Note: the PDK is modified. The flow below ran on ASAP7 with modified .lib files, in which the cells' delays, pin capacitances and power were randomly rescaled. The results are therefore not those of the original ASAP7. The other PDK files (.lef, .gds, wire RC) are unchanged.

`config.mk`:
```
export PLATFORM = asap7
export DESIGN_NAME = verinject_injection_sequencer
export DESIGN_NICKNAME = d
export VERILOG_FILES = /design/src/rtl/verinject_injection_sequencer.sv
export SDC_FILE = /design/constraint.sdc
export NUM_CORES = 1
export LEC_CHECK = 0
export BUFFER_PORTS_ARGS = -buffer_cell BUFx4_ASAP7_75t_R
export CORE_UTILIZATION = 35
export CORNER = TC
export DETAILED_ROUTE_END_ITERATION = 10
export HOLD_SLACK_MARGIN = 2.0
export RECOVER_POWER = 25
export SYNTH_ARGS = -nofsm -noshare
export SYNTH_HDL_FRONTEND = slang
export SYNTH_SLANG_ARGS = --single-unit
export TC_NLDM_LIB_FILES = /design/modified/asap7sc7p5t_AO_RVT_TT_nldm_211120.lib /design/modified/asap7sc7p5t_INVBUF_RVT_TT_nldm_220122.lib /design/modified/asap7sc7p5t_OA_RVT_TT_nldm_211120.lib /design/modified/asap7sc7p5t_SIMPLE_RVT_TT_nldm_211120.lib /design/modified/asap7sc7p5t_SEQ_RVT_TT_nldm_220123.lib
```
`constraint.sdc`:
```
# times in ps, capacitances in fF
create_clock -name clock -period 1069 [get_ports clock]
set_clock_uncertainty 5 [all_clocks]
set_input_delay 53.45 -clock clock [delete_from_list [all_inputs] [get_ports clock]]
set_output_delay 53.45 -clock clock [all_outputs]
set_load 5 [all_outputs]
```
`src/rtl/verinject_injection_sequencer.sv`:
```
// Drives the shared injector state word. A job arrives over valid/ready,
// waits a programmed delay, then holds a selected global bit index on the
// output for a programmed number of cycles before returning to the idle code.
// Optional macro VERINJECT_SEQ_REPEAT_EN: repeat the injection cfg_count
// times, cfg_period idle-delay apart, stepping the bit index each time.
module verinject_injection_sequencer #(
  parameter logic [31:0] IDLE_STATE = 32'hFFFF_FFFF,
  parameter int          CYCLE_W    = 32
) (
  input  logic               clock,
  input  logic               reset_n,
  input  logic               cfg_valid,
  output logic               cfg_ready,
  input  logic [CYCLE_W-1:0] cfg_delay,
  input  logic [31:0]        cfg_bit,
  input  logic [7:0]         cfg_len,
  input  logic [CYCLE_W-1:0] cfg_period,
  input  logic [7:0]         cfg_count,
  input  logic               abort,
  output logic [31:0]        verinject__injector_state,
  output logic               busy,
  output logic               done,
  output logic [7:0]         inject_count
);

  typedef enum logic [1:0] {S_IDLE, S_ARMED, S_INJECT} state_e;

  state_e             state_q, state_d;
  logic [CYCLE_W-1:0] delay_q, delay_d;
  logic [7:0]         len_q,   len_d;    // remaining cycles in current window
  logic [7:0]         lcfg_q,  lcfg_d;   // latched window length
  logic [31:0]        bit_q,   bit_d;
  logic [31:0]        out_q,   out_d;
  logic [7:0]         cnt_q,   cnt_d;
  logic               done_q,  done_d;
`ifdef VERINJECT_SEQ_REPEAT_EN
  logic [CYCLE_W-1:0] per_q,   per_d;
  logic [7:0]         tot_q,   tot_d;
  logic [7:0]         tot_eff;
  logic [31:0]        bit_inc;
  assign tot_eff = (tot_q == 8'd0) ? 8'd1 : tot_q;
  assign bit_inc = bit_q + 32'd1;
`else
  logic unused_cfg;
  assign unused_cfg = ^{cfg_period, cfg_count};
`endif

  assign cfg_ready                 = (state_q == S_IDLE) && !abort;
  assign busy                      = (state_q != S_IDLE);
  assign done                      = done_q;
  assign inject_count              = cnt_q;
  assign verinject__injector_state = out_q;

  // Next-state and datapath: abort overrides everything, then per-state work
  always_comb begin
    state_d = state_q;
    delay_d = delay_q;
    len_d   = len_q;
    lcfg_d  = lcfg_q;
    bit_d   = bit_q;
    out_d   = out_q;
    cnt_d   = cnt_q;
    done_d  = 1'b0;
`ifdef VERINJECT_SEQ_REPEAT_EN
    per_d   = per_q;
    tot_d   = tot_q;
`endif
    if (abort) begin
      state_d = S_IDLE;
      out_d   = IDLE_STATE;
    end else begin
      case (state_q)
        S_IDLE: begin
          if (cfg_valid) begin
            state_d = S_ARMED;
            delay_d = cfg_delay;
            bit_d   = cfg_bit;
            lcfg_d  = cfg_len;
            cnt_d   = 8'd0;
`ifdef VERINJECT_SEQ_REPEAT_EN
            per_d   = cfg_period;
            tot_d   = cfg_count;
`endif
          end
        end
        S_ARMED: begin
          if (delay_q == '0) begin
            state_d = S_INJECT;
            out_d   = bit_q;
            len_d   = (lcfg_q == 8'd0) ? 8'd0 : lcfg_q - 8'd1;
            cnt_d   = (cnt_q == 8'hFF) ? cnt_q : cnt_q + 8'd1;
          end else begin
            delay_d = delay_q - CYCLE_W'(1);
          end
        end
        S_INJECT: begin
          if (len_q == 8'd0) begin
            out_d = IDLE_STATE;
`ifdef VERINJECT_SEQ_REPEAT_EN
            if (cnt_q < tot_eff) begin
              // Another window: re-arm with the period, step the bit,
              // skipping the idle code so the injection stays visible.
              state_d = S_ARMED;
              delay_d = per_q;
              bit_d   = (bit_inc == IDLE_STATE) ? 32'd0 : bit_inc;
            end else begin
              state_d = S_IDLE;
              done_d  = 1'b1;
            end
`else
            state_d = S_IDLE;
            done_d  = 1'b1;
`endif
          end else begin
            len_d = len_q - 8'd1;
          end
        end
        default: state_d = S_IDLE;
      endcase
    end
  end

  // State register; reset drops everything back to idle immediately
  always_ff @(posedge clock or negedge reset_n) begin
    if (!reset_n) begin
      state_q <= S_IDLE;
      delay_q <= '0;
      len_q   <= 8'd0;
      lcfg_q  <= 8'd0;
      bit_q   <= 32'd0;
      out_q   <= IDLE_STATE;
      cnt_q   <= 8'd0;
      done_q  <= 1'b0;
`ifdef VERINJECT_SEQ_REPEAT_EN
      per_q   <= '0;
      tot_q   <= 8'd0;
`endif
    end else begin
      state_q <= state_d;
      delay_q <= delay_d;
      len_q   <= len_d;
      lcfg_q  <= lcfg_d;
      bit_q   <= bit_d;
      out_q   <= out_d;
      cnt_q   <= cnt_d;
      done_q  <= done_d;
`ifdef VERINJECT_SEQ_REPEAT_EN
      per_q   <= per_d;
      tot_q   <= tot_d;
`endif
    end
  end

endmodule

```
`asap7_excerpts/config.mk`:
```
# Some lines of asap7/config.mk
# The design's config.mk overrides what is set with ?=.
export DONT_USE_CELLS          = *x1p*_ASAP7* *xp*_ASAP7*
export DONT_USE_CELLS          += SDF* ICG*
export PLACE_DENSITY ?= 0.60
export MIN_ROUTING_LAYER       ?= M2
export MIN_CLK_ROUTING_LAYER   ?= M4
export MAX_ROUTING_LAYER       ?= M7
```
`asap7_excerpts/tech.lef`:
```
# Some lines of asap7/lef/asap7_tech_1x_201209.lef
LAYER M1
  TYPE ROUTING ;
  DIRECTION VERTICAL ;
  PITCH 0.036 ;
  WIDTH 0.018 ;
END M1
LAYER M2
  TYPE ROUTING ;
  DIRECTION HORIZONTAL ;
  WIDTH 0.018 ;
  PITCH 0.045 0.036 ;
END M2
LAYER M3
  TYPE ROUTING ;
  DIRECTION VERTICAL ;
  PITCH 0.036 ;
  WIDTH 0.018 ;
END M3
LAYER M4
  TYPE ROUTING ;
  DIRECTION HORIZONTAL ;
  PITCH 0.048 ;
  WIDTH 0.024 ;
END M4
LAYER M5
  TYPE ROUTING ;
  DIRECTION VERTICAL ;
  PITCH 0.048 ;
  WIDTH 0.024 ;
END M5
LAYER M6
  TYPE ROUTING ;
  DIRECTION HORIZONTAL ;
  PITCH 0.064 ;
  WIDTH 0.032 ;
END M6
LAYER M7
  TYPE ROUTING ;
  DIRECTION VERTICAL ;
  PITCH 0.064 ;
  WIDTH 0.032 ;
  TYPE ROUTING ;
  DIRECTION VERTICAL ;
END M7
# Some lines of asap7/lef/asap7sc7p5t_28_R_1x_220121a.lef
SITE asap7sc7p5t
  CLASS CORE ;
  SIZE 0.054 BY 0.270 ;
END asap7sc7p5t
```
`asap7_excerpts/setRC.tcl`:
```
# Some lines of asap7/setRC.tcl
# Resistance in kohm and capacitance in fF, per um of wire. Final timing uses extracted values instead.
set_layer_rc -layer M2 -resistance 4.62311E-02 -capacitance 1.84542E-01
set_layer_rc -layer M3 -resistance 3.63251E-02 -capacitance 1.53955E-01
set_layer_rc -layer M4 -resistance 2.03083E-02 -capacitance 1.89434E-01
set_layer_rc -layer M5 -resistance 1.93005E-02 -capacitance 1.71593E-01
set_layer_rc -layer M6 -resistance 1.18619E-02 -capacitance 1.76146E-01
set_layer_rc -layer M7 -resistance 1.25311E-02 -capacitance 1.47030E-01
set_wire_rc -signal -resistance 3.23151E-02 -capacitance 1.73323E-01
set_wire_rc -clock -resistance 5.13971E-02 -capacitance 1.44549E-01
```
`asap7_excerpts/modified/cells.lib`:
```
/* Modified .lib (not the original ASAP7 values) */
/* Excerpt of the modified library that the flow read. It holds, for a selection of cell families,
   the type with the most instances after synthesis of run 1. It also covers part of the worst setup
   path after synthesis of run 1. Some of that path's arcs have their delay table, with only the
   index points near the path's slews and loads. Of an arc's conditions, only those that set its
   delay on the path are kept. The other tables are samples, cut to their first index points. Units
   and nominal conditions, the same in each file, are given once. Other cells, attributes and tables
   are omitted. */
/* /design/modified/asap7sc7p5t_AO_RVT_TT_nldm_211120.lib (modified) */
library (asap7sc7p5t_AO_RVT_TT_nldm_211120) {
  delay_model : table_lookup;
  capacitive_load_unit (1,ff);
  leakage_power_unit : "1pW";
  time_unit : "1ps";
  voltage_unit : "1V";
  nom_voltage : 0.7;
  lu_table_template (delay_template_7x7_x1) {
    variable_1 : input_net_transition;
    variable_2 : total_output_net_capacitance;
  }
  power_lut_template (power_template_7x7_x1) {
    variable_1 : input_transition_time;
    variable_2 : total_output_net_capacitance;
  }
  cell (AO21x1_ASAP7_75t_R) {
    area : 0.08748;
    leakage_power () {
      value : 103.133;
    }
    pin (Y) {
      direction : output;
      function : "(A1 * A2) + (B)";
      internal_power () {
        related_pin : "B";
        when : "(!A1 * !A2)";
        rise_power (power_template_7x7_x1) {
          index_1 ("5, 10");
          index_2 ("0.72, 1.44");
          values ( \
            "0.0929862, 0.0967159", \
            "0.089159, 0.092678" \
          );
        }
      }
    }
    pin (A1) {
      direction : input;
      capacitance : 0.533784;
    }
    pin (A2) {
      direction : input;
      capacitance : 0.547219;
    }
    pin (B) {
      direction : input;
      capacitance : 0.547908;
    }
  }
  cell (AOI211x1_ASAP7_75t_R) {
    area : 0.17496;
    pin (Y) {
      direction : output;
      function : "(!A1 * !B * !C) + (!A2 * !B * !C)";
      timing () {
        related_pin : "A2";
        timing_sense : negative_unate;
        timing_type : combinational;
        cell_rise (delay_template_7x7_x1) {
          index_1 ("5, 10, 20");
          index_2 ("0.72, 1.44");
          values ( \
            "20.4323, 26.9957", \
            "22.2461, 28.8813", \
            "25.3809, 32.1193" \
          );
        }
      }
    }
    pin (A1) {
      direction : input;
      capacitance : 0.788498;
    }
    pin (A2) {
      direction : input;
      capacitance : 0.868856;
    }
    pin (B) {
      direction : input;
      capacitance : 0.845445;
    }
    pin (C) {
      direction : input;
      capacitance : 0.925622;
    }
  }
}
/* /design/modified/asap7sc7p5t_INVBUF_RVT_TT_nldm_220122.lib (modified) */
library (asap7sc7p5t_INVBUF_RVT_TT_nldm_211120) {
  lu_table_template (delay_template_7x7_x1) {
    variable_1 : input_net_transition;
    variable_2 : total_output_net_capacitance;
  }
  cell (BUFx2_ASAP7_75t_R) {
    area : 0.0729;
    leakage_power () {
      value : 98.2267;
    }
    pin (Y) {
      direction : output;
      function : "A";
    }
    pin (A) {
      direction : input;
      capacitance : 0.534279;
    }
  }
  cell (BUFx6f_ASAP7_75t_R) {
    area : 0.1458;
    pin (Y) {
      direction : output;
      function : "A";
      timing () {
        related_pin : "A";
        timing_sense : positive_unate;
        timing_type : combinational;
        cell_fall (delay_template_7x7_x1) {
          index_1 ("10, 20");
          index_2 ("5.76, 11.52");
          values ( \
            "23.7241, 28.2073", \
            "27.9399, 32.4236" \
          );
        }
      }
    }
    pin (A) {
      direction : input;
      capacitance : 1.20287;
    }
  }
  cell (INVx1_ASAP7_75t_R) {
    area : 0.04374;
    leakage_power () {
      value : 39.3923;
    }
    pin (Y) {
      direction : output;
      function : "!A";
      timing () {
        related_pin : "A";
        timing_sense : negative_unate;
        timing_type : combinational;
        cell_rise (delay_template_7x7_x1) {
          index_1 ("5, 10");
          index_2 ("0.72, 1.44, 2.88");
          values ( \
            "11.1896, 15.9428, 25.2323", \
            "14.093, 18.8178, 28.0469" \
          );
        }
      }
    }
    pin (A) {
      direction : input;
      capacitance : 0.582732;
    }
  }
}
/* /design/modified/asap7sc7p5t_OA_RVT_TT_nldm_211120.lib (modified) */
library (asap7sc7p5t_OA_RVT_TT_nldm_211120) {
  lu_table_template (delay_template_7x7_x1) {
    variable_1 : input_net_transition;
    variable_2 : total_output_net_capacitance;
  }
  cell (OA21x2_ASAP7_75t_R) {
    area : 0.10206;
    pin (Y) {
      direction : output;
      function : "(A1 * B) + (A2 * B)";
      timing () {
        related_pin : "B";
        timing_sense : positive_unate;
        timing_type : combinational;
        when : "(A1 * !A2)";
        cell_fall (delay_template_7x7_x1) {
          index_1 ("20, 40, 80");
          index_2 ("1.44, 2.88, 5.76");
          values ( \
            "28.7767, 32.6272, 39.3001", \
            "36.6289, 40.6258, 47.4169", \
            "47.4577, 51.7593, 58.8295" \
          );
        }
      }
    }
    pin (A1) {
      direction : input;
      capacitance : 0.482575;
    }
    pin (A2) {
      direction : input;
      capacitance : 0.508855;
    }
    pin (B) {
      direction : input;
      capacitance : 0.498209;
    }
  }
  cell (OAI21x1_ASAP7_75t_R) {
    area : 0.11664;
    leakage_power () {
      value : 72.8442;
    }
    pin (Y) {
      direction : output;
      function : "(!A1 * !A2) + (!B)";
    }
    pin (A1) {
      direction : input;
      capacitance : 0.967788;
    }
    pin (A2) {
      direction : input;
      capacitance : 0.828672;
    }
    pin (B) {
      direction : input;
      capacitance : 1.0881;
    }
  }
}
/* /design/modified/asap7sc7p5t_SIMPLE_RVT_TT_nldm_211120.lib (modified) */
library (asap7sc7p5t_SIMPLE_RVT_TT_nldm_211120) {
  lu_table_template (delay_template_7x7_x1) {
    variable_1 : input_net_transition;
    variable_2 : total_output_net_capacitance;
  }
  power_lut_template (power_template_7x7_x1) {
    variable_1 : input_transition_time;
    variable_2 : total_output_net_capacitance;
  }
  cell (AND3x1_ASAP7_75t_R) {
    area : 0.08748;
    leakage_power () {
      value : 88.6688;
    }
    pin (Y) {
      direction : output;
      function : "(A * B * C)";
      timing () {
        related_pin : "A";
        timing_sense : positive_unate;
        timing_type : combinational;
        cell_rise (delay_template_7x7_x1) {
          index_1 ("5, 10, 20");
          index_2 ("0.72, 1.44, 2.88");
          values ( \
            "23.8745, 27.9973, 35.0481", \
            "25.2869, 29.4613, 36.4311", \
            "28.411, 32.4653, 39.5038" \
          );
        }
      }
      internal_power () {
        related_pin : "C";
        rise_power (power_template_7x7_x1) {
          index_1 ("5, 10");
          index_2 ("0.72, 1.44, 2.88");
          values ( \
            "0.0990343, 0.103354, 0.107998", \
            "0.0957776, 0.0998997, 0.104571" \
          );
        }
      }
    }
    pin (A) {
      direction : input;
      capacitance : 0.583857;
    }
    pin (B) {
      direction : input;
      capacitance : 0.547485;
    }
    pin (C) {
      direction : input;
      capacitance : 0.546767;
    }
  }
  cell (NAND2x1_ASAP7_75t_R) {
    area : 0.08748;
    leakage_power () {
      value : 52.0042;
    }
    pin (Y) {
      direction : output;
      function : "(!A) + (!B)";
      timing () {
        related_pin : "A";
        timing_sense : negative_unate;
        timing_type : combinational;
        cell_rise (delay_template_7x7_x1) {
          index_1 ("5, 10, 20");
          index_2 ("0.72, 1.44");
          values ( \
            "17.9524, 23.0804", \
            "20.92, 26.2164", \
            "27.2487, 32.4453" \
          );
        }
      }
    }
    pin (A) {
      direction : input;
      capacitance : 1.109;
    }
    pin (B) {
      direction : input;
      capacitance : 1.10917;
    }
  }
  cell (NOR2x1_ASAP7_75t_R) {
    area : 0.08748;
    leakage_power () {
      value : 41.0314;
    }
    pin (Y) {
      direction : output;
      function : "(!A * !B)";
      timing () {
        related_pin : "A";
        timing_sense : negative_unate;
        timing_type : combinational;
        cell_rise (delay_template_7x7_x1) {
          index_1 ("5, 10, 20");
          index_2 ("0.72, 1.44, 2.88");
          values ( \
            "14.2441, 18.55, 27.0328", \
            "16.5517, 20.8917, 29.4186", \
            "20.2157, 25.0449, 33.6176" \
          );
        }
      }
    }
    pin (A) {
      direction : input;
      capacitance : 1.17159;
    }
    pin (B) {
      direction : input;
      capacitance : 1.1901;
    }
  }
  cell (OR2x2_ASAP7_75t_R) {
    area : 0.08748;
    leakage_power () {
      value : 90.1116;
    }
    pin (Y) {
      direction : output;
      function : "(A) + (B)";
      timing () {
        related_pin : "A";
        timing_sense : positive_unate;
        timing_type : combinational;
        cell_rise (delay_template_7x7_x1) {
          index_1 ("40, 80");
          index_2 ("1.44, 2.88, 5.76");
          values ( \
            "48.6399, 54.2114, 64.1664", \
            "62.0288, 67.7922, 77.8356" \
          );
        }
      }
    }
    pin (A) {
      direction : input;
      capacitance : 0.57259;
    }
    pin (B) {
      direction : input;
      capacitance : 0.588463;
    }
  }
  cell (OR3x1_ASAP7_75t_R) {
    area : 0.08748;
    pin (Y) {
      direction : output;
      function : "(A) + (B) + (C)";
      timing () {
        related_pin : "C";
        timing_sense : positive_unate;
        timing_type : combinational;
        cell_fall (delay_template_7x7_x1) {
          index_1 ("40, 80");
          index_2 ("1.44, 2.88, 5.76");
          values ( \
            "62.7185, 72.444, 89.1793", \
            "71.577, 81.6403, 98.6663" \
          );
        }
      }
    }
    pin (A) {
      direction : input;
      capacitance : 0.668405;
    }
    pin (B) {
      direction : input;
      capacitance : 0.62496;
    }
    pin (C) {
      direction : input;
      capacitance : 0.625283;
    }
  }
  cell (OR4x1_ASAP7_75t_R) {
    area : 0.10206;
    pin (Y) {
      direction : output;
      function : "(A) + (B) + (C) + (D)";
      timing () {
        related_pin : "A";
        timing_sense : positive_unate;
        timing_type : combinational;
        cell_fall (delay_template_7x7_x1) {
          index_1 ("20, 40, 80");
          index_2 ("1.44, 2.88");
          values ( \
            "63.4939, 74.2265", \
            "72.7909, 83.4395", \
            "87.2123, 98.577" \
          );
        }
      }
    }
    pin (A) {
      direction : input;
      capacitance : 0.673678;
    }
    pin (B) {
      direction : input;
      capacitance : 0.623596;
    }
    pin (C) {
      direction : input;
      capacitance : 0.618988;
    }
    pin (D) {
      direction : input;
      capacitance : 0.640972;
    }
  }
  cell (TIEHIx1_ASAP7_75t_R) {
    area : 0.04374;
    leakage_power () {
      value : 0.36827;
    }
    pin (H) {
      direction : output;
      function : "1";
    }
  }
  cell (XNOR2x2_ASAP7_75t_R) {
    area : 0.16038;
    leakage_power () {
      value : 167.941;
    }
    pin (Y) {
      direction : output;
      function : "(A * B) + (!A * !B)";
      timing () {
        related_pin : "A";
        timing_sense : positive_unate;
        timing_type : combinational;
        when : "B";
        cell_rise (delay_template_7x7_x1) {
          index_1 ("5, 10");
          index_2 ("1.44, 2.88, 5.76");
          values ( \
            "36.8678, 43.0897, 53.7748", \
            "38.8116, 45.0328, 55.72" \
          );
        }
      }
    }
    pin (A) {
      direction : input;
      capacitance : 0.894843;
    }
    pin (B) {
      direction : input;
      capacitance : 0.86512;
    }
  }
}
/* /design/modified/asap7sc7p5t_SEQ_RVT_TT_nldm_220123.lib (modified) */
library (asap7sc7p5t_SEQ_RVT_TT_nldm_220123) {
  lu_table_template (delay_template_7x7) {
    variable_1 : input_net_transition;
    variable_2 : total_output_net_capacitance;
  }
  power_lut_template (passive_power_template_7x1) {
    variable_1 : input_transition_time;
  }
  cell (DFFASRHQNx1_ASAP7_75t_R) {
    area : 0.37908;
    leakage_power () {
      value : 132.735;
    }
    pin (QN) {
      direction : output;
      function : "IQN";
      timing () {
        related_pin : "CLK";
        timing_sense : non_unate;
        timing_type : rising_edge;
        cell_fall (delay_template_7x7) {
          index_1 ("5, 10");
          index_2 ("2.88, 5.76, 11.52");
          values ( \
            "112.251, 134.678, 170.774", \
            "115.139, 137.565, 173.67" \
          );
        }
      }
    }
    pin (CLK) {
      direction : input;
      capacitance : 0.402722;
      internal_power () {
        when : "(!D * !RESETN * !SETN * !QN)";
        rise_power (passive_power_template_7x1) {
          index_1 ("5, 10, 20");
          values ( \
            "0.240313, 0.237697, 0.233305" \
          );
        }
      }
    }
    pin (D) {
      direction : input;
      capacitance : 0.488661;
    }
    pin (RESETN) {
      direction : input;
      capacitance : 0.643617;
    }
    pin (SETN) {
      direction : input;
      capacitance : 0.939122;
    }
    ff (IQN,IQNN) {
      clear : "!SETN";
      clocked_on : "CLK";
      next_state : "!D";
      preset : "!RESETN";
    }
  }
}
```
The following results are with the modified .lib, not the original.
; Use of the excerpt's cells after synthesis of run 1
[synth_cells_by_type]
columns = lib_cell, n, area_um2
row1 = DFFASRHQNx1, 123, 46.627
row2 = AO21x1, 95, 8.311
row3 = INVx1, 65, 2.843
row4 = AND3x1, 63, 5.511
row5 = NOR2x1, 44, 3.849
row6 = BUFx2, 31, 2.260
row7 = OAI21x1, 15, 1.750
row8 = OA21x2, 15, 1.531
row9 = NAND2x1, 11, 0.962
row10 = OR2x2, 6, 0.525
row11 = OR3x1, 6, 0.525
row12 = XNOR2x2, 3, 0.481
row13 = BUFx6f, 3, 0.437
row14 = AOI211x1, 2, 0.350
row15 = OR4x1, 2, 0.204
row16 = TIEHIx1, 1, 0.044
row17 = types not in the excerpt (23), 164, 18.983
row18 = all cells, 649, 95.193

; Slew, load and delay along the worst setup path after synthesis of run 1
; OpenSTA, ideal clock, no wires.
[synth_path_start]
kind = reg-to-reg
launch_clock_arrival_ps = 0.0
[synth_arcs]
columns = lib_cell, pins, edge_in_out, input_transition_ps, fanout, load_cap_fF, cell_delay_ps
row1 = DFFASRHQNx1, CLK -> QN, rise -> fall, 0.0, 4, 3.01, 110.4
row2 = OR4x1, A -> Y, fall -> fall, 65.1, 3, 2.39, 89.2
row3 = OR3x1, C -> Y, fall -> fall, 43.2, 3, 2.09, 67.9
row4 = OR4x1, D -> Y, fall -> fall, 36.8, 1, 0.49, 67.0
row5 = OA21x2, B -> Y, fall -> fall, 21.8, 3, 2.30, 31.8
row6 = BUFx6f, A -> Y, fall -> fall, 18.4, 10, 8.32, 29.2
row7 = AOI211x1, A2 -> Y, fall -> rise, 16.9, 1, 0.56, 22.9
row8 = OR2x2, A -> Y, rise -> rise, 43.0, 1, 0.49, 46.0
[synth_capture]
t_arrival_ps = 464.4
required_ps = 1026.7
slack_ps = 562.3

The following results are with the modified .lib, not the original.
==> run_results.csv, run 1 <==
group,metric,value,unit
timing,max_freq,1440,MHz
global_routing,grt_pass1_wl,3310,um
placement,dpl_cell_area,113,um2
floorplan,die_height,18.5,um
synthesis,synthAdderAreaFrac,0,%
timing,worst_pin_slew,394,ps
clocking,post-cts-setup-buffer-count,0,
finish,fill_cells,1448,
timing,rsz0062_at_grt,"false",
min_path,hold_path.class,"in2reg",
clocking,cts_sinks,123,
timing,fin_crit,696,ps
setup_path,slowest_stage,"DFFASRHQNx1",
route,wl_per_cell,1.87,um
finish,multi_input_area,41.9,um2
synthesis,ys_types,39,
power_and_ir_drop,p_leak,60.7,nW
route,vias,7220,
setup_path,cp.buffers_inverters,2,
floorplan,row_count,60,
synthesis,syn_inst,649,
setup_path,max_stage_delay,169,ps
timing,worst_hold_slack,7.51,ps
setup_path,cp_max_fo,53,
placement,port_buffers,118,
clocking,cts_buffer_depth,2,
floorplan,die_w,18.5,um
setup_path,crit_family,"compound AO/OA/AOI/OAI gates",
global_routing,grt_max_degree,74,
setup_path,r2r_slack,373,ps
synthesis,synth_comb_area_leader,"compound AO/OA/AOI/OAI gates",
route,ant_nets,0,
setup_path,r2r_end,"delay_q[2]",
setup_path,reg2reg_depth,7,
global_routing,grt_overflow,0,
global_routing,track_usage,7.38,%
clocking,htree_levels,4,
power_and_ir_drop,power.density,3430,nW/um2
outcome,status,"complete, but fails checks",
synthesis,synthTopCellsByArea,"DFFASRHQNx1 (49%), AO21x1 (8.7%), AOI21x1 (7.0%)",
timing,finalHoldViolCount,0,
synthesis,yosys_warnings,1,
clocking,path_clk_slew,19,ps
synthesis,ys_seq_area_share,49.0,%
finish,final_cell_mix,"DFFASRHQNx1 (123), TIEHIx1 (123), BUFx4 (119)",
setup_path,cp.depth,7,
clocking,cts_tree,"done",
placement,dpl.cell_count,973,
job,cap_violations,0,
finish,design_area,127,um2
synthesis,synth_top_area_share,49.0,%
finish,areaGrowthSynthToFinish,33.3,%
power_and_ir_drop,p_total,0.435,mW
global_routing,grt_pass1_vias,6739,
synthesis,synth_xor_area_share,0.674,%
timing,maxSlewHeadroom,-23.2,%
finish,nNetsFinal,1084,
placement,dp_hpwl,1350,um
finish,final_layout_size_suffix_gt1_share,32.1,%
route,firstDrtPassIters,3,
clocking,clk_latency,102,ps
setup_path,worst_setup_path_start_kind,"register",
setup_path,r2r-start,"state_q[1]",
min_path,hold-path-endpoint,"delay_q[9]",
timing,finalCritPeriodShare,65.1,%
min_path,min_from,"cfg_delay[9]",
setup_path,worst_ep_required_time,1123,ps
setup_path,worstSetupPathType,"reg2reg",
synthesis,syn_area,95.2,um2
clocking,ctsHoldBuffers,93,
route,totalWireLength,2060,um
finish,ff_latch_area,46.6,um2
timing,fin_tns_setup,0,ps
route,routed_via_density,6.56,
setup_path,critPathArrivalTime,750,ps
min_path,min_delay_path_depth,3,
clocking,cts_buffers,17,
synthesis,ys_seq_elements,123,
floorplan,ios,159,
synthesis,synth-simple-area-share,18.0,%
floorplan,die_area,342,um2
placement,gp_congestion,0.531,
power_and_ir_drop,peakVddDrop,1.43,mV
synthesis,yosysTopAreaCell,"DFFASRHQNx1",
route,remaining_drc_errors,0,
floorplan,start_util,35.8,%
setup_path,end_kind,"register",
synthesis,synth_compound_area_share,25.3,%
clocking,root_buffer,"BUFx4",
setup_path,cp_cell_sequence,"NAND2x1, OR2x2, AO21x1, INVx2, BUFx3, OA21x2, OAI22x1",
timing,slew_violations,74,
route,drt_iter0_drc,112,
finish,antenna-diode-count,0,
setup_path,startpoint,"state_q[1]",
finish,fin_cells,1101,
outcome,violations,"max-slew violations",
synthesis,syn_area_per_cell,0.147,um2
clocking,cts-resized-gates,0,
floorplan,core_area,266,um2
timing,finalSetupViolCount,0,
[state kept, by name (all words and copies together) (netlist names)]
| name | cells |
|---|---|
| len_q | 8 |
| state_q | 2 |
| inject_count | 8 |
| bit_q | 32 |
| verinject__injector_state | 32 |
| lcfg_q | 8 |
| done | 1 |
| delay_q | 32 |
[routing by layer]
metal | up-vias | track usage [%] | routed length, um
M7 | - | 0 | 0
M6 | 0 | 0 | 0
M5 | 0 | 2.24 | 73
M4 | 67 | 2.16 | 159
M3 | 352 | 14.1 | 966
M2 | 4016 | 17.8 | 855
M1 | 2785 | - | -
[cells by family after synthesis]
family                 count (synthesis)
XOR/XNOR                               4
buffers and inverters                111
flip-flops                           123
AND/OR/NAND/NOR                      185
other                                  1
AO/OA/AOI/OAI                        225
[synth_stat cells]
cell / count
INVx1: 65
AO21x2: 2
AO221x1: 1
AOI22x1: 3
BUFx6f: 3
OA21x2: 15
XOR2x2: 1
NOR2x1: 44
BUFx10: 1
OA211x2: 1
TIEHIx1: 1
NOR3x1: 1
INVx3: 1
OR3x1: 6
AO22x1: 15
OAI21x1: 15
AND5x2: 1
INVx2: 3
AOI21x1: 57
AOI211x1: 2
OR2x2: 6
OA22x2: 1
BUFx3: 6
AO22x2: 3
AND5x1: 10
OR4x1: 2
AND2x2: 20
AO32x1: 8
NAND2x1: 11
AND3x1: 63
AND4x2: 5
DFFASRHQNx1: 123
BUFx4f: 1
BUFx2: 31
AO21x1: 95
AO31x2: 1
XNOR2x2: 3
OAI22x1: 6
AND4x1: 16
[per-stage QoR]
step | setup slack, ps | util (%)
finish | 373 | 47.7
global route | 346 | 47.7
CTS | 379 | 47.6
detailed placement | 375 | 42.5
global placement | 377 | 42.5
floorplan | 562 | -
[worst max-delay path by stage]
stage | to | slack [ps]
after floorplan | inject_count[4] | 562
after CTS | delay_q[7] | 379
after detailed placement | delay_q[7] | 375
after global routing | delay_q[26] | 346
final | delay_q[2] | 373
after global placement | delay_q[7] | 377
[area by class of cell]
type	instances	area share [%]
Timing Repair Buffer	220	15.4
Clock inverter	13	2.02
Inverter	69	2.44
Tie cell	123	4.24
Multi-Input combinational cell	414	33.0
Clock buffer	19	3.34
Tap cell	120	2.76
Sequential cell	123	36.8
[power by group]
part	total, mW	switching (mW)	leakage, nW	internal [mW]
Sequential	0.150	0.0235	9.92	0.126
Combinational	0.106	0.0500	44.7	0.0563
Clock	0.179	0.0662	6.13	0.113
[worst register-to-register path: cells and delay by family (launching register included)]
kind | cells | stage delay (ps)
AND/OR/NAND/NOR | 2 | 164
AO/OA/AOI/OAI | 3 | 206
buffers and inverters | 2 | 109
flip-flops | 1 | 169
No activity file was read; power rests on OpenSTA's default activity.
==> inputs of run 2 (changes only) <==
--- a/config.mk
+++ b/config.mk
@@ -5,6 +5,7 @@
 export SDC_FILE = /design/constraint.sdc
 export NUM_CORES = 1
 export LEC_CHECK = 0
+export ABC_AREA = 1
 export BUFFER_PORTS_ARGS = -buffer_cell BUFx4_ASAP7_75t_R
 export CORE_UTILIZATION = 35
 export CORNER = TC
==> constraint.sdc (replaced) <==
# times in ps, capacitances in fF
create_clock -name clock -period 690 [get_ports clock]
set_clock_uncertainty 5 [all_clocks]
set_input_delay 34.5 -clock clock [delete_from_list [all_inputs] [get_ports clock]]
set_output_delay 34.5 -clock clock [all_outputs]
set_load 5 [all_outputs]
The following results are with the modified .lib, not the original.
==> run 2 against run 1 <==
  * The run still ends with max-slew violations unresolved
  * Register-to-register slack got worse by 260 ps
  * Sequential share of layout area decreased by 5.2 points
  * Worst setup slack got worse by 260 ps
  * Critical path depth up 2
  * Cell count up 23%
  * Critical endpoint is now verinject__injector_state[16]
  * Highest routed layer unchanged
==> run_results.csv, run 2 <==
group,metric,value,unit
outcome,status,"complete, but fails checks",
outcome,violations,"max-slew violations",
setup_path,worst_setup_path_start_kind,"register",
synthesis,synth_commonest_cells,"OAI21x1 (162), DFFASRHQNx1 (123), INVx1 (88), AND3x1 (81), NOR2x1 (78)",
floorplan,row_count,64,
synthesis,syn_inst,802,
placement,gp_congestion,0.523,
finish,fin_cells,1351,
global_routing,grt_pass1_vias,7986,
global_routing,track_usage,7.74,%
floorplan,core_area,303,um2
route,firstDrtPassIters,3,
synthesis,ys_types,28,
synthesis,synthFlopType,"DFFASRHQNx1",
clocking,htree_levels,4,
timing,rsz0062_at_grt,"false",
finish,final_layout_size_suffix_gt1_share,36.6,%
clocking,cts_sinks,123,
placement,dp_slack,125,ps
placement,dp_hpwl,1550,um
synthesis,ys_seq_area_share,42.9,%
synthesis,yosys_warnings,1,
global_routing,grt_max_degree,70,
timing,finalHoldViolCount,0,
power_and_ir_drop,power.density,6640,nW/um2
synthesis,synthArstFlopShare,100,%
setup_path,r2r_end,"verinject__injector_state[16]",
power_and_ir_drop,clockPowerShare,35.8,%
setup_path,cp_max_fo,40,
synthesis,ys_seq_elements,123,
setup_path,max_stage_delay,133,ps
clocking,path_clk_slew,18,ps
floorplan,start_util,35.9,%
placement,dpl.cell_count,1140,
clocking,root_buffer,"BUFx4",
setup_path,cp_cell_sequence,"INVx1, AND2x2, INVx4, BUFx3, AND3x1, INVx1, OAI21x1, BUFx3, OAI21x1",
synthesis,synth_most_common_cell,"OAI21x1",
clocking,cts_buffer_depth,2,
route,vias,8417,
power_and_ir_drop,peakVddDrop,1.79,mV
clocking,cts_buffers,17,
setup_path,reg2reg_depth,9,
placement,port_buffers,118,
route,ant_nets,0,
route,remaining_drc_errors,0,
setup_path,end_kind,"register",
timing,worst_pin_slew,362,ps
setup_path,slowest_stage,"DFFASRHQNx1",
route,drt_iter0_drc,106,
job,cap_violations,0,
synthesis,synthTopCellsByArea,"DFFASRHQNx1 (43%), OAI21x1 (17%), AND3x1 (6.5%)",
clocking,clk_latency,103,ps
setup_path,worst_ep_required_time,745,ps
power_and_ir_drop,power_switching_share,32.4,%
synthesis,synth_top_area_share,42.9,%
power_and_ir_drop,p_int,0.663,mW
synthesis,syn_area,109,um2
clocking,post-cts-setup-buffer-count,0,
power_and_ir_drop,p_leak,71.7,nW
floorplan,die_w,19.6,um
min_path,min_delay_path_depth,4,
setup_path,cp.buffers_inverters,5,
timing,fin_tns_setup,0,ps
finish,nNetsFinal,1326,
timing,setup_ws,116,ps
route,wl_per_cell,1.75,um
timing,max_freq,1740,MHz
global_routing,grt_pass1_wl,3880,um
setup_path,worstSetupPathType,"reg2reg",
finish,final_cell_mix,"BUFx2 (181), OAI21x1 (162), DFFASRHQNx1 (123), TIEHIx1 (123), BUFx4 (119)",
timing,finalSetupViolCount,0,
min_path,min_from,"cfg_delay[1]",
setup_path,r2r_slack,116,ps
finish,antenna-diode-count,0,
power_and_ir_drop,seqPwrFrac,28.3,%
synthesis,syn_area_per_cell,0.136,um2
timing,finalCritPeriodShare,83.1,%
finish,areaGrowthSynthToFinish,35.7,%
finish,final_util,48.7,%
clocking,cts_tree,"done",
floorplan,die_height,19.6,um
synthesis,yosysTopAreaCell,"DFFASRHQNx1",
route,totalWireLength,2360,um
setup_path,r2r-start,"state_q[1]",
power_and_ir_drop,pwr-share-comb,35.9,%
timing,maxSlewHeadroom,-13.0,%
global_routing,grt_overflow,0,
floorplan,ios,159,
power_and_ir_drop,p_sw,0.318,mW
min_path,hold_path.class,"in2reg",
timing,fin_crit,574,ps
route,routed_via_density,6.23,
floorplan,die_area,385,um2
timing,slew_violations,70,
setup_path,critPathArrivalTime,628,ps
finish,final_common_cell,"BUFx2",
clocking,ctsHoldBuffers,177,
setup_path,crit_family,"buffers and inverters",
min_path,hold-path-endpoint,"delay_q[1]",
[run 2: logic make-up after synthesis]
kind of cell              Yosys count  synth area share (%)
and+or+nand+nor                   271                  22.2
AOI/OAI and AO/OA                 264                  26.7
buffers and inverters             138                  7.48
DFF                               123                  42.9
xor gates and xnor gates            5                 0.737
other                               1                0.0402
[run 2: routing by layer]
layer	vias up	routed length [um]	track usage [%]
M1	3339	-	-
M2	4655	982	18.1
M3	357	1150	15.5
M4	66	162	2.10
M5	0	70	2.10
M6	0	0	0
M7	-	0	0
[run 2: worst max path at each step]
stage                from                            end  slack (ps)  depth (start not counted)
6_report       state_q[1]  verinject__injector_state[16]         116                          9
5_1_grt        state_q[1]   verinject__injector_state[0]          89                          9
4_1_cts        state_q[1]   verinject__injector_state[6]         116                          9
3_5_place_dp   state_q[1]   verinject__injector_state[6]         125                          9
3_3_place_gp   state_q[1]   verinject__injector_state[6]         129                          9
2_1_floorplan  state_q[0]  verinject__injector_state[10]         198                          8
[run 2: per-stage QoR]
| step | instance area (um2) | hold WS [ps] | total power [mW] |
|---|---|---|---|
| 6_report | 148 | 8.92 | 0.980 |
| 5_1_grt | 148 | 2.91 | 1.01 |
| 4_1_cts | 148 | 3.22 | 0.985 |
| 3_5_place_dp | 128 | 45.2 | 0.600 |
| 3_3_place_gp | 128 | 45.6 | 0.598 |
| 2_1_floorplan | 114 | -15.0 | 0.524 |
[run 2: final cells by class]
cell class	count	area (um2)
fill	1625	156
multi-input combinational	540	54.0
sequential	123	46.6
timing repair buffer	311	26.4
clock buffer	27	6.65
tie	123	5.38
inverter	94	4.37
tap	128	3.73
clock inverter	5	0.408
[run 2: worst min-delay path, delay by kind of cell]
| kind | cells | cell delay [ps] |
|---|---|---|
| AOI/OAI and AO/OA | 2 | 60 |
| buffers and inverters | 2 | 47 |
[run 2: power by group through the flow]
stage | Clock [mW] | Combinational, mW | Sequential (mW)
detailed placement | 0 | 0.318 | 0.282
global placement | 0 | 0.316 | 0.282
global route | 0.361 | 0.370 | 0.282
CTS | 0.354 | 0.354 | 0.278
finish | 0.351 | 0.352 | 0.278
floorplan | 0 | 0.249 | 0.276
